==> src/rtl/branch_pkg.sv <==
// Shared types and helpers for the branch resolution unit.
// Optional statistics counters are enabled by defining BRANCH_STATS_EN.
package branch_pkg;

  typedef enum logic [2:0] {
    OpNone = 3'd0,
    OpBeq  = 3'd1,
    OpBne  = 3'd2,
    OpBlez = 3'd3,
    OpBgtz = 3'd4,
    OpBltz = 3'd5,
    OpBgez = 3'd6,
    OpJump = 3'd7
  } branch_op_t;

  localparam logic [31:0] PC_STEP = 32'd4;

  // Zero and equality checkers shared with the ALU flag logic.
  function automatic logic is_zero(input logic [31:0] v);
    return v == 32'd0;
  endfunction

  function automatic logic is_equal(input logic [31:0] a, input logic [31:0] b);
    return a == b;
  endfunction

endpackage

==> src/rtl/branch_flag_stage.sv <==
// Stage A of branch_resolve: registers the request and derives the
// equal/zero/negative flags from the latched operands.
module branch_flag_stage
  import branch_pkg::*;
#(
  parameter int unsigned WIDTH = 32
) (
  input  logic             clk,
  input  logic             rst,
  input  logic             load,
  input  branch_op_t       op,
  input  logic [WIDTH-1:0] rs_val,
  input  logic [WIDTH-1:0] rt_val,
  input  logic [WIDTH-1:0] pc,
  input  logic [WIDTH-1:0] imm,
  output branch_op_t       a_op,
  output logic [WIDTH-1:0] a_pc,
  output logic [WIDTH-1:0] a_imm,
  output logic             f_eq,
  output logic             f_zero,
  output logic             f_neg
);

  branch_op_t       op_q;
  logic [WIDTH-1:0] rs_q;
  logic [WIDTH-1:0] rt_q;
  logic [WIDTH-1:0] pc_q;
  logic [WIDTH-1:0] imm_q;

  always_ff @(posedge clk) begin
    if (rst) begin
      op_q  <= OpNone;
      rs_q  <= '0;
      rt_q  <= '0;
      pc_q  <= '0;
      imm_q <= '0;
    end else if (load) begin
      op_q  <= op;
      rs_q  <= rs_val;
      rt_q  <= rt_val;
      pc_q  <= pc;
      imm_q <= imm;
    end
  end

  assign f_eq   = is_equal(rs_q, rt_q);
  assign f_zero = is_zero(rs_q);
  assign f_neg  = rs_q[WIDTH-1];

  assign a_op  = op_q;
  assign a_pc  = pc_q;
  assign a_imm = imm_q;

endmodule

==> src/rtl/branch_resolve.sv <==
// Two-stage branch resolution unit with valid/ready handshakes on both sides.
// Define BRANCH_STATS_EN to add saturating branch/taken output-transfer counters.
module branch_resolve
  import branch_pkg::*;
#(
  parameter int unsigned WIDTH = 32
) (
  input  logic             clk,
  input  logic             rst,
  input  logic             flush,
  input  logic             in_valid,
  output logic             in_ready,
  input  branch_op_t       op,
  input  logic [WIDTH-1:0] rs_val,
  input  logic [WIDTH-1:0] rt_val,
  input  logic [WIDTH-1:0] pc,
  input  logic [WIDTH-1:0] imm,
  output logic             out_valid,
  input  logic             out_ready,
  output logic             taken,
  output logic [WIDTH-1:0] next_pc
`ifdef BRANCH_STATS_EN
  ,
  output logic [31:0]      taken_count,
  output logic [31:0]      branch_count
`endif
);

  logic             a_valid_q, a_valid_d;
  logic             b_valid_q, b_valid_d;
  logic             b_can_load, a_advance, in_fire, b_load;

  branch_op_t       a_op;
  logic [WIDTH-1:0] a_pc, a_imm;
  logic             f_eq, f_zero, f_neg;

  logic             taken_d, taken_q;
  logic [WIDTH-1:0] seq_pc, target_pc, next_pc_d, next_pc_q;

  assign b_can_load = !b_valid_q || out_ready;
  assign a_advance  = a_valid_q && b_can_load;
  assign in_ready   = !rst && !flush && (!a_valid_q || b_can_load);
  assign in_fire    = in_valid && in_ready;
  assign b_load     = a_advance && !flush;

  branch_flag_stage #(
    .WIDTH(WIDTH)
  ) u_flag_stage (
    .clk   (clk),
    .rst   (rst),
    .load  (in_fire),
    .op    (op),
    .rs_val(rs_val),
    .rt_val(rt_val),
    .pc    (pc),
    .imm   (imm),
    .a_op  (a_op),
    .a_pc  (a_pc),
    .a_imm (a_imm),
    .f_eq  (f_eq),
    .f_zero(f_zero),
    .f_neg (f_neg)
  );

  always_comb begin
    a_valid_d = a_valid_q;
    if (flush) begin
      a_valid_d = 1'b0;
    end else if (in_fire) begin
      a_valid_d = 1'b1;
    end else if (a_advance) begin
      a_valid_d = 1'b0;
    end

    b_valid_d = b_valid_q;
    if (flush) begin
      b_valid_d = 1'b0;
    end else if (b_can_load) begin
      b_valid_d = a_valid_q;
    end
  end

  always_ff @(posedge clk) begin
    if (rst) begin
      a_valid_q <= 1'b0;
      b_valid_q <= 1'b0;
    end else begin
      a_valid_q <= a_valid_d;
      b_valid_q <= b_valid_d;
    end
  end

  // Stage B decision: both addition results wrap modulo 2^WIDTH.
  always_comb begin
    taken_d = 1'b0;
    unique case (a_op)
      OpNone:  taken_d = 1'b0;
      OpBeq:   taken_d = f_eq;
      OpBne:   taken_d = !f_eq;
      OpBlez:  taken_d = f_neg || f_zero;
      OpBgtz:  taken_d = !f_neg && !f_zero;
      OpBltz:  taken_d = f_neg;
      OpBgez:  taken_d = !f_neg;
      OpJump:  taken_d = 1'b1;
      default: taken_d = 1'b0;
    endcase
    seq_pc    = a_pc + WIDTH'(PC_STEP);
    target_pc = seq_pc + (a_imm << 2);
    next_pc_d = taken_d ? target_pc : seq_pc;
  end

  always_ff @(posedge clk) begin
    if (rst) begin
      taken_q   <= 1'b0;
      next_pc_q <= '0;
    end else if (b_load) begin
      taken_q   <= taken_d;
      next_pc_q <= next_pc_d;
    end
  end

  assign out_valid = b_valid_q;
  assign taken     = taken_q;
  assign next_pc   = next_pc_q;

`ifdef BRANCH_STATS_EN
  branch_op_t  b_op_q;
  logic [31:0] taken_cnt_q, branch_cnt_q;
  logic        out_fire;

  assign out_fire = b_valid_q && out_ready;

  always_ff @(posedge clk) begin
    if (rst) begin
      b_op_q       <= OpNone;
      taken_cnt_q  <= '0;
      branch_cnt_q <= '0;
    end else begin
      if (b_load) begin
        b_op_q <= a_op;
      end
      // Counted on transfer so flushes never drop an already-delivered result.
      if (out_fire && (b_op_q != OpNone) && (branch_cnt_q != 32'hFFFF_FFFF)) begin
        branch_cnt_q <= branch_cnt_q + 32'd1;
      end
      if (out_fire && taken_q && (taken_cnt_q != 32'hFFFF_FFFF)) begin
        taken_cnt_q <= taken_cnt_q + 32'd1;
      end
    end
  end

  assign taken_count  = taken_cnt_q;
  assign branch_count = branch_cnt_q;
`endif

endmodule

==> config.mk <==
export PLATFORM = ihp-sg13g2
export DESIGN_NAME = branch_resolve
export DESIGN_NICKNAME = d
export VERILOG_FILES = /design/src/rtl/branch_pkg.sv /design/src/rtl/branch_flag_stage.sv /design/src/rtl/branch_resolve.sv
export SDC_FILE = /design/constraint.sdc
export NUM_CORES = 1
export LEC_CHECK = 0
export BUFFER_PORTS_ARGS = -buffer_cell sg13g2_buf_1
export CAP_MARGIN = 20
export CORE_ASPECT_RATIO = 0.6
export CORE_MARGIN = 20
export CORE_UTILIZATION = 47
export CTS_CLUSTER_DIAMETER = 30
export DETAILED_ROUTE_END_ITERATION = 10
export PLACE_DENSITY = 0.68
export SYNTH_ARGS = -nofsm -noshare
export SYNTH_HDL_FRONTEND = slang
export SYNTH_HIERARCHICAL = 1
export SYNTH_SLANG_ARGS = --single-unit
==> constraint.sdc <==
create_clock -name clk -period 3.6 [get_ports clk]
set_input_delay 0 -clock clk [delete_from_list [all_inputs] [get_ports clk]]
set_output_delay 0 -clock clk [all_outputs]
set_load 0.05 [all_outputs]
==> results of run 1 <==
[through the flow]
step / hold slack (ns) / util, %
floorplan: 0.09454 / -
global placement: 0.1644 / 54.24
detailed placement: 0.1680 / 54.24
CTS: 0.008101 / 63.78
global route: 0.002875 / 64.28
finish: -0.008506 / 64.28
[sequential cells by signal (all words and copies together), names as in the netlist]
| signal | cells |
|---|---|
| u_flag_stage/a_pc | 32 |
| taken | 1 |
| a_valid_q | 1 |
| u_flag_stage/rs_q | 32 |
| out_valid | 1 |
| next_pc | 32 |
| u_flag_stage/rt_q | 32 |
| u_flag_stage/a_imm | 30 |
| u_flag_stage/a_op | 3 |
[worst min-delay path by stage]
stage / startpoint / endpoint / slack [ns] / depth (start not counted)
after floorplan: in_valid / a_valid_q$_SDFFE_PP0P_ / 0.09 / 2
after global placement: in_valid / a_valid_q$_SDFFE_PP0P_ / 0.16 / 3
after detailed placement: in_valid / a_valid_q$_SDFFE_PP0P_ / 0.17 / 3
after CTS: rst / u_flag_stage/rs_q[13]$_SDFFE_PP0P_ / 0.008 / 3
after global routing: rst / u_flag_stage/rs_q[2]$_SDFFE_PP0P_ / 0.003 / 3
final: rst / u_flag_stage/rs_q[13]$_SDFFE_PP0P_ / -0.009 / 3
[layer usage]
layer	global-route usage, %	up-vias	routed length [um]
Metal1	-	5532	-
Metal5	0	-	59
Metal2	25.83	4808	24560
Metal3	16.67	310	20520
Metal4	0.4083	13	1723
[layout by cell type, fill, tap and decap left out, types with 16 or more instances in the layout]
| cell type | n |
|---|---|
| nor2_1 | 60 |
| nand2_1 | 221 |
| a221oi_1 | 20 |
| tiehi | 164 |
| nor4_1 | 22 |
| inv_1 | 44 |
| o21ai_1 | 60 |
| buf_16 | 16 |
| xnor2_1 | 62 |
| nand4_1 | 26 |
| nor3_1 | 24 |
| buf_1 | 295 |
| nand2b_1 | 138 |
| xor2_1 | 41 |
| and2_1 | 23 |
| dfrbpq_1 | 164 |
| buf_8 | 33 |
| nand3_1 | 34 |
| a21oi_1 | 190 |
| dlygate4sd3_1 | 134 |
| or2_1 | 20 |
[worst max-delay path, cell delays in order (launching register included)]
cell	delay [ns]
dfrbpq_1	0.28
and4_1	0.26
and4_1	0.28
a21oi_1	0.13
or2_1	0.16
a221oi_1	0.21
nand4_1	0.14
a21o_1	0.15
a221oi_1	0.22
a21o_1	0.20
a221oi_1	0.09
o21ai_1	0.19
nand4_1	0.17
nand4_1	0.09
a221oi_1	0.09
buf_2	0.14
o21ai_1	0.15
and4_1	0.21
nor3_1	0.05
nand3b_1	0.09
[where the power goes]
part           switching [uW]  internal (uW)  total (uW)
logic                     185            191         376
clock network             629           1320        1950
registers                36.8           2530        2570
[what timing repair did]
item,4_1_cts,5_1_grt
hold endpoints to repair,131,0
resized for setup,0,10
cloned,0,0
hold buffers,134,0
setup buffers,3,20
setup endpoints to repair,2,5
pin swaps,2,14
[area by class of cell]
cell class                 count  share of cell area [%]
tie                          164                   4.725
sequential                   164                   31.89
clock buffer                  49                   5.970
timing repair buffer         440                   17.60
clock inverter                 4                 0.08642
multi-input combinational   1019                   38.86
inverter                      40                  0.8642
==> flow_summary.toml, run 1 <==
[worst_setup_path]
r2r_cells = 19
arrival_ns = 3.65
ff2ff_setup_slack_ns = 0.20
crit_path_start_kind = "flip-flop"
cp.required_ns = 3.85
timing.rr.start = "u_flag_stage/a_pc[9]$_SDFFE_PP0P_"
crit_end = "next_pc[30]$_SDFFE_PP0P_"
timing.rr.end = "next_pc[30]$_SDFFE_PP0P_"
startpoint = "u_flag_stage/a_pc[9]$_SDFFE_PP0P_"
worstSetupPathType = "reg2reg"
cp_max_fo = 7
end_kind = "flip-flop"

[cts]
cts_tree = "built"
clkSinkCount = 164
cts_made_buffers = 49
clock-root-buffer = "buf_8"
clkTransAtPathRegs_ns = 0.03
clk_latency_ns = 0.38
clockBufferDepth = 3
htreeDepth = 5

[final_layout]
fillCellCount = 2016
diodes = 0
stdcell_area_um2 = 25190
multi_input_area_um2 = 9790
finalNonFillerCells = 1880
final_layout_size_suffix_gt1_share_pct = 3.670
nets = 2014
syn_to_final_growth_pct = 32.43
seq_area_um2 = 8034

[outcome]
status = "finished with violations"
violations = "negative hold slack, max-fanout violations"

[route]
avgRoutedWirePerCell_um = 24.93
via_per_inst = 5.672
drc = 0
firstDrtPassIters = 5
drt_iter0_markers = 592
vias = 10660
finalWirelength_um = 46860
route.antenna.remaining_nets = 0

[pwr]
p_leak_uw = 1.024
worst_ir_drop_vdd_mv = 8.380
power_density_nw_per_um2 = 194.3
finalPower_uw = 4894

[sta]
hold_violations = 2
fanout_violations = 1
fmax_mhz = 294.3
fin_hold_ws_ns = -0.008506
relSlewSlack_pct = 86.12
fin_crit_sh_pct = 94.38
fin_crit_ns = 3.398
clock_skew_ns = 0.006932
finalSetupViolCount = 0
fin_setup_tns_ns = 0
slew_viol_final = 0
worst_pin_slew_ns = 0.3482
fin_ws_ns = 0.2022

[placement]
place_ws_ns = 0.04208
portBuffers = 168
gp_congestion = 0.5229
numPlacedInstances = 1670
dpl.hpwl_um = 34920
place_area_um2 = 21260

[floorplan]
coreArea_um2 = 39190
io_pins = 171
dieArea_um2 = 58700
rows = 40
tap_cells = 0
initial_core_util_pct = 48.54
die_y_um = 195.8
die_w_um = 299.7

[hold_path]
holdCritPathClass = "in2reg"

[yosys]
ys_warn_count = 4
synth_area_um2 = 19020
syn_avg_cell_area_um2 = 14.31
synthCells = 1329

[job]
drv_cap = 0

[global_route]
grt_max_degree = 17
grt_pass1_vias = 10910
antenna_found_initial = 0
grtUsageTotal_pct = 10.49
overflow = 0
grt_pass1_wl_um = 72730
Power figures use the tool's default switching activity.
==> inputs of run 2 (changes only) <==
--- a/config.mk
+++ b/config.mk
@@ -7,7 +7,6 @@
 export LEC_CHECK = 0
 export BUFFER_PORTS_ARGS = -buffer_cell sg13g2_buf_1
 export CAP_MARGIN = 20
-export CORE_ASPECT_RATIO = 0.6
 export CORE_MARGIN = 20
 export CORE_UTILIZATION = 47
 export CTS_CLUSTER_DIAMETER = 30
==> flow_summary.toml, run 2 (synthesized netlist as in run 1, its figures left out) <==
[route]
wl_metal2_um = 22580
avgRoutedWirePerCell_um = 23.21
drt_iter0_markers = 726
metal3_length_um = 19080
firstDrtPassIters = 5
route.antenna.remaining_nets = 0
via_per_inst = 5.659
finalWirelength_um = 43610
drc = 0
vias = 10630
wl_metal4_um = 1939

[final_layout]
finalNonFillerCells = 1879
diodes = 0
layout_commonest_cell = "buf_1"
nets = 2013
layout_common_cells = "buf_1, nand2_1, a21oi_1, dfrbpq_1, tiehi"
fillCellCount = 2046
syn_to_final_growth_pct = 32.48
final_layout_size_suffix_gt1_share_pct = 3.513
final_core_util_pct = 63.91

[cts]
clock-root-buffer = "buf_8"
htreeDepth = 5
clkTransAtPathRegs_ns = 0.03
clockBufferDepth = 3
cts_tree = "built"
clkSinkCount = 164
clk_latency_ns = 0.37
cts_made_buffers = 49

[outcome]
status = "finished with violations"
violations = "max-fanout violations"

[worst_setup_path]
r2r_cells = 22
timing.rr.end = "next_pc[29]$_SDFFE_PP0P_"
cp.required_ns = 3.84
crit_path_start_kind = "flip-flop"
arrival_ns = 3.57
path_buf_inv = 4
slowest_stage = "a221oi_1"
cpLargestDelayFamily = "compound AO/OA/AOI/OAI gates"
worstSetupPathType = "reg2reg"
timing.rr.start = "u_flag_stage/a_pc[5]$_SDFFE_PP0P_"
cp_max_fo = 7
worstPathCellList = "buf_1 > nand4_1 > buf_1 > buf_1 > nor4_2 > a221oi_1 > a221oi_1 > a21oi_2 > o21ai_1 > a21o_2 > a221oi_1 > a21o_1 > a221oi_1 > o21ai_1 > a22oi_1 > nand3_1 > a221oi_1 > buf_1 > xnor2_1 > or3_1 > nand3_1 > a21oi_1"
ff2ff_setup_slack_ns = 0.27
end_kind = "flip-flop"
max_stage_delay_ns = 0.39
cpMostUsedCell = "a221oi_1"

[placement]
dpl.hpwl_um = 32350
numPlacedInstances = 1679
portBuffers = 168
gp_congestion = 0.5468

[sta]
fin_crit_sh_pct = 92.38
worst_pin_slew_ns = 0.4126
fin_hold_ws_ns = 0.1411
hold_violations = 0
relSlewSlack_pct = 83.55
fin_crit_ns = 3.326
clock_skew_ns = 0.009882
fanout_violations = 1
finalSetupViolCount = 0
fmax_mhz = 300.7
slew_viol_final = 0
fin_setup_tns_ns = 0

[global_route]
grt_pass1_wl_um = 68080
overflow = 0
antenna_found_initial = 0
grtUsageTotal_pct = 9.779
grt_max_degree = 17
grt_pass1_vias = 10730

[hold_path]
holdCritPathClass = "in2reg"
min_from = "out_ready"
hold_end = "next_pc[0]$_SDFFE_PP0P_"
hold_depth = 5

[floorplan]
dieArea_um2 = 58170
initial_core_util_pct = 48.24
io_pins = 171
coreArea_um2 = 39440
tap_cells = 0
rows = 52
die_y_um = 241.2
die_w_um = 241.2

[pwr]
finalPower_uw = 4873
p_leak_uw = 1.036
power_density_nw_per_um2 = 193.3
worst_ir_drop_vdd_mv = 7.756

[job]
drv_cap = 0
run 2: worst max-delay path by stage:
stage	from	endpoint	slack, ns	cells after the start
3_3_place_gp	u_flag_stage/a_pc[9]$_SDFFE_PP0P_	next_pc[29]$_SDFFE_PP0P_	0.24	20
6_report	u_flag_stage/a_pc[5]$_SDFFE_PP0P_	next_pc[29]$_SDFFE_PP0P_	0.27	22
3_5_place_dp	u_flag_stage/a_pc[9]$_SDFFE_PP0P_	next_pc[29]$_SDFFE_PP0P_	0.14	20
4_1_cts	u_flag_stage/a_pc[9]$_SDFFE_PP0P_	next_pc[29]$_SDFFE_PP0P_	0.12	21
5_1_grt	u_flag_stage/a_pc[5]$_SDFFE_PP0P_	next_pc[29]$_SDFFE_PP0P_	-0.03	23
2_1_floorplan	u_flag_stage/a_pc[9]$_SDFFE_PP0P_	next_pc[31]$_SDFFE_PP0P_	0.51	22
run 2: stage by stage:
step | area (um2) | setup slack [ns]
after floorplan | 20200 | 0.5068
after global placement | 21320 | 0.2434
after detailed placement | 21320 | 0.1443
after CTS | 25050 | 0.1239
after global routing | 25200 | -0.02831
final | 25200 | 0.2745
run 2: final cells by class:
type	instances	area [um2]	area share, %
Clock inverter	4	21.77	0.08639
Inverter	40	217.7	0.8639
Clock buffer	49	1504	5.968
Multi-Input combinational cell	1019	9803	38.90
Tie cell	164	1190	4.722
Timing Repair Buffer	439	4433	17.59
Sequential cell	164	8034	31.88
run 2: worst min-delay path, cell delays in order:
cell      delay [ns]
buf_1           0.05
nor2b_1         0.07
nand2b_1        0.22
nand2_1         0.08
a21oi_1         0.05
run 2: report_power, final:
part / total, uW / internal [uW] / switching [uW]
Combinational: 370 / 191 / 179
Sequential: 2560 / 2530 / 34.5
Clock: 1940 / 1320 / 617
run 2: per-layer routing:
metal / GRT usage [%] / vias to the layer above / share of wire, %
Metal4: 0.4866 / 0 / 4.4
Metal3: 15.32 / 271 / 44
Metal5: 0 / - / 0
Metal1: - / 5543 / -
Metal2: 24.33 / 4819 / 52
run 2: what timing repair did:
action / 4_1_cts / 5_1_grt
endpoints found under the hold margin: 134 / 0
resized for setup: 0 / 11
setup endpoints to repair: 0 / 3
hold buffers: 135 / 0
setup buffers: 0 / 12
==> inputs of run 3 (changes only) <==
--- a/config.mk
+++ b/config.mk
@@ -6,12 +6,12 @@
 export NUM_CORES = 1
 export LEC_CHECK = 0
 export BUFFER_PORTS_ARGS = -buffer_cell sg13g2_buf_1
-export CAP_MARGIN = 20
 export CORE_MARGIN = 20
 export CORE_UTILIZATION = 47
-export CTS_CLUSTER_DIAMETER = 30
+export CTS_CLUSTER_DIAMETER = 80
 export DETAILED_ROUTE_END_ITERATION = 10
 export PLACE_DENSITY = 0.68
+export REMOVE_ABC_BUFFERS = 1
 export SYNTH_ARGS = -nofsm -noshare
 export SYNTH_HDL_FRONTEND = slang
 export SYNTH_HIERARCHICAL = 1
==> flow_summary.toml, run 3 (synthesized netlist as in run 1, its figures left out) <==
[global_route]
grt_pass1_vias = 10680
grt_max_degree = 17
antenna_found_initial = 0
grtUsageTotal_pct = 9.958
overflow = 0
grt_pass1_wl_um = 69180

[placement]
place_area_um2 = 21270
dpl.hpwl_um = 31920
portBuffers = 168
gp_congestion = 0.5566
place_ws_ns = 0.1703

[route]
firstDrtPassIters = 5
drt_iter0_markers = 664
finalWirelength_um = 43980
drc = 0
avgRoutedWirePerCell_um = 23.47
route.antenna.remaining_nets = 0
via_per_inst = 5.641
vias = 10570

[cts]
clk_latency_ns = 0.37
clockBufferDepth = 3
clkTransAtPathRegs_ns = 0.03
clkSinkCount = 164
htreeDepth = 5
clock-root-buffer = "buf_8"
cts_made_buffers = 49
cts_tree = "built"

[outcome]
status = "finished with violations"
violations = "max-fanout violations"

[final_layout]
fillCellCount = 2023
stdcell_area_um2 = 25130
syn_to_final_growth_pct = 32.08
diodes = 0
layout_common_cells = "buf_1, nand2_1, a21oi_1, dfrbpq_1, tiehi"
final_core_util_pct = 63.71
final_layout_size_suffix_gt1_share_pct = 3.362
nets = 2008
layout_commonest_cell = "buf_1"

[floorplan]
tap_cells = 0
die_y_um = 241.2
dieArea_um2 = 58170
coreArea_um2 = 39440
initial_core_util_pct = 48.24
rows = 52
die_w_um = 241.2
io_pins = 171

[worst_setup_path]
r2r_cells = 20
end_kind = "flip-flop"
crit_path_start_kind = "flip-flop"
arrival_ns = 3.63
worstSetupPathType = "reg2reg"
cp.required_ns = 3.84
ff2ff_setup_slack_ns = 0.20
cp_max_fo = 8

[sta]
finalSetupViolCount = 0
relSlewSlack_pct = 77.96
fanout_violations = 1
rsz0062_at_grt = "false"
slew_viol_final = 0
fin_setup_tns_ns = 0
fin_ws_ns = 0.2031
fin_crit_sh_pct = 94.36
worst_pin_slew_ns = 0.5527
hold_violations = 0
fmax_mhz = 294.4
clock_skew_ns = 0.01012
fin_crit_ns = 3.397

[pwr]
p_leak_uw = 1.048
worst_ir_drop_vdd_mv = 4.451
finalPower_uw = 4892
power_density_nw_per_um2 = 194.7

[job]
drv_cap = 0

[hold_path]
hold_depth = 3
holdCritPathClass = "in2reg"
[run 3: final timing paths]
path	start	to
hold reg to reg	next_pc[12]$_SDFFE_PP0P_	next_pc[12]$_SDFFE_PP0P_
hold / removal	rst	u_flag_stage/rt_q[17]$_SDFFE_PP0P_
setup reg to reg	u_flag_stage/a_pc[7]$_SDFFE_PP0P_	next_pc[30]$_SDFFE_PP0P_
setup / recovery	u_flag_stage/a_pc[7]$_SDFFE_PP0P_	next_pc[30]$_SDFFE_PP0P_
[run 3: final cells by class]
cell class              count  area, um2  area share [%]
clock buffers              49       1504           5.986
clock inverters             4      21.77         0.08665
inverters                  40      217.7          0.8665
multi-input cells        1019       9783           38.93
flip-flops and latches    164       8034           31.97
tie cells                 164       1190           4.737
repair buffers            434       4376           17.42
[run 3: what timing repair did]
| item | CTS | global route |
|---|---|---|
| endpoints found under the hold margin | 133 | 0 |
| resized for setup | 0 | 6 |
| hold buffers | 134 | 0 |
| setup buffers | 0 | 15 |
| endpoints found under the setup margin | 0 | 3 |
[run 3: per-layer routing]
layer,wire length [um],share of wire [%],global-route usage (%)
Metal2,23450,53,25.31
Metal3,18950,43,15.37
Metal4,1581,3.6,0.2620
Metal5,0,0,0
[run 3: per-stage QoR]
stage                     hold WS (ns)  cells
after floorplan                0.05272   1387
after global placement          0.1703   1672
after detailed placement        0.1739   1672
after CTS                      0.07426   1859
after global routing           0.09969   1874
final                          0.09524   1874
[run 3: report_power, final]
part	switching, uW	internal, uW
logic	180	191
registers	33.1	2530
clock network	637	1320
[run 3: critical path, cell delays in order (launching register included)]
cell and delay, ns:
dfrbpq_1 0.20, buf_1 0.19, and2_1 0.14, nand3_1 0.18
and3_1 0.16, or4_1 0.21, and4_1 0.12, or2_1 0.17
a21o_2 0.16, a221oi_1 0.28, a21o_1 0.20, a221oi_1 0.09
o21ai_1 0.19, nand4_1 0.19, nand4_1 0.09, a221oi_1 0.08
buf_2 0.13, o21ai_1 0.13, and4_1 0.20, nor3_1 0.05
nand3b_1 0.11
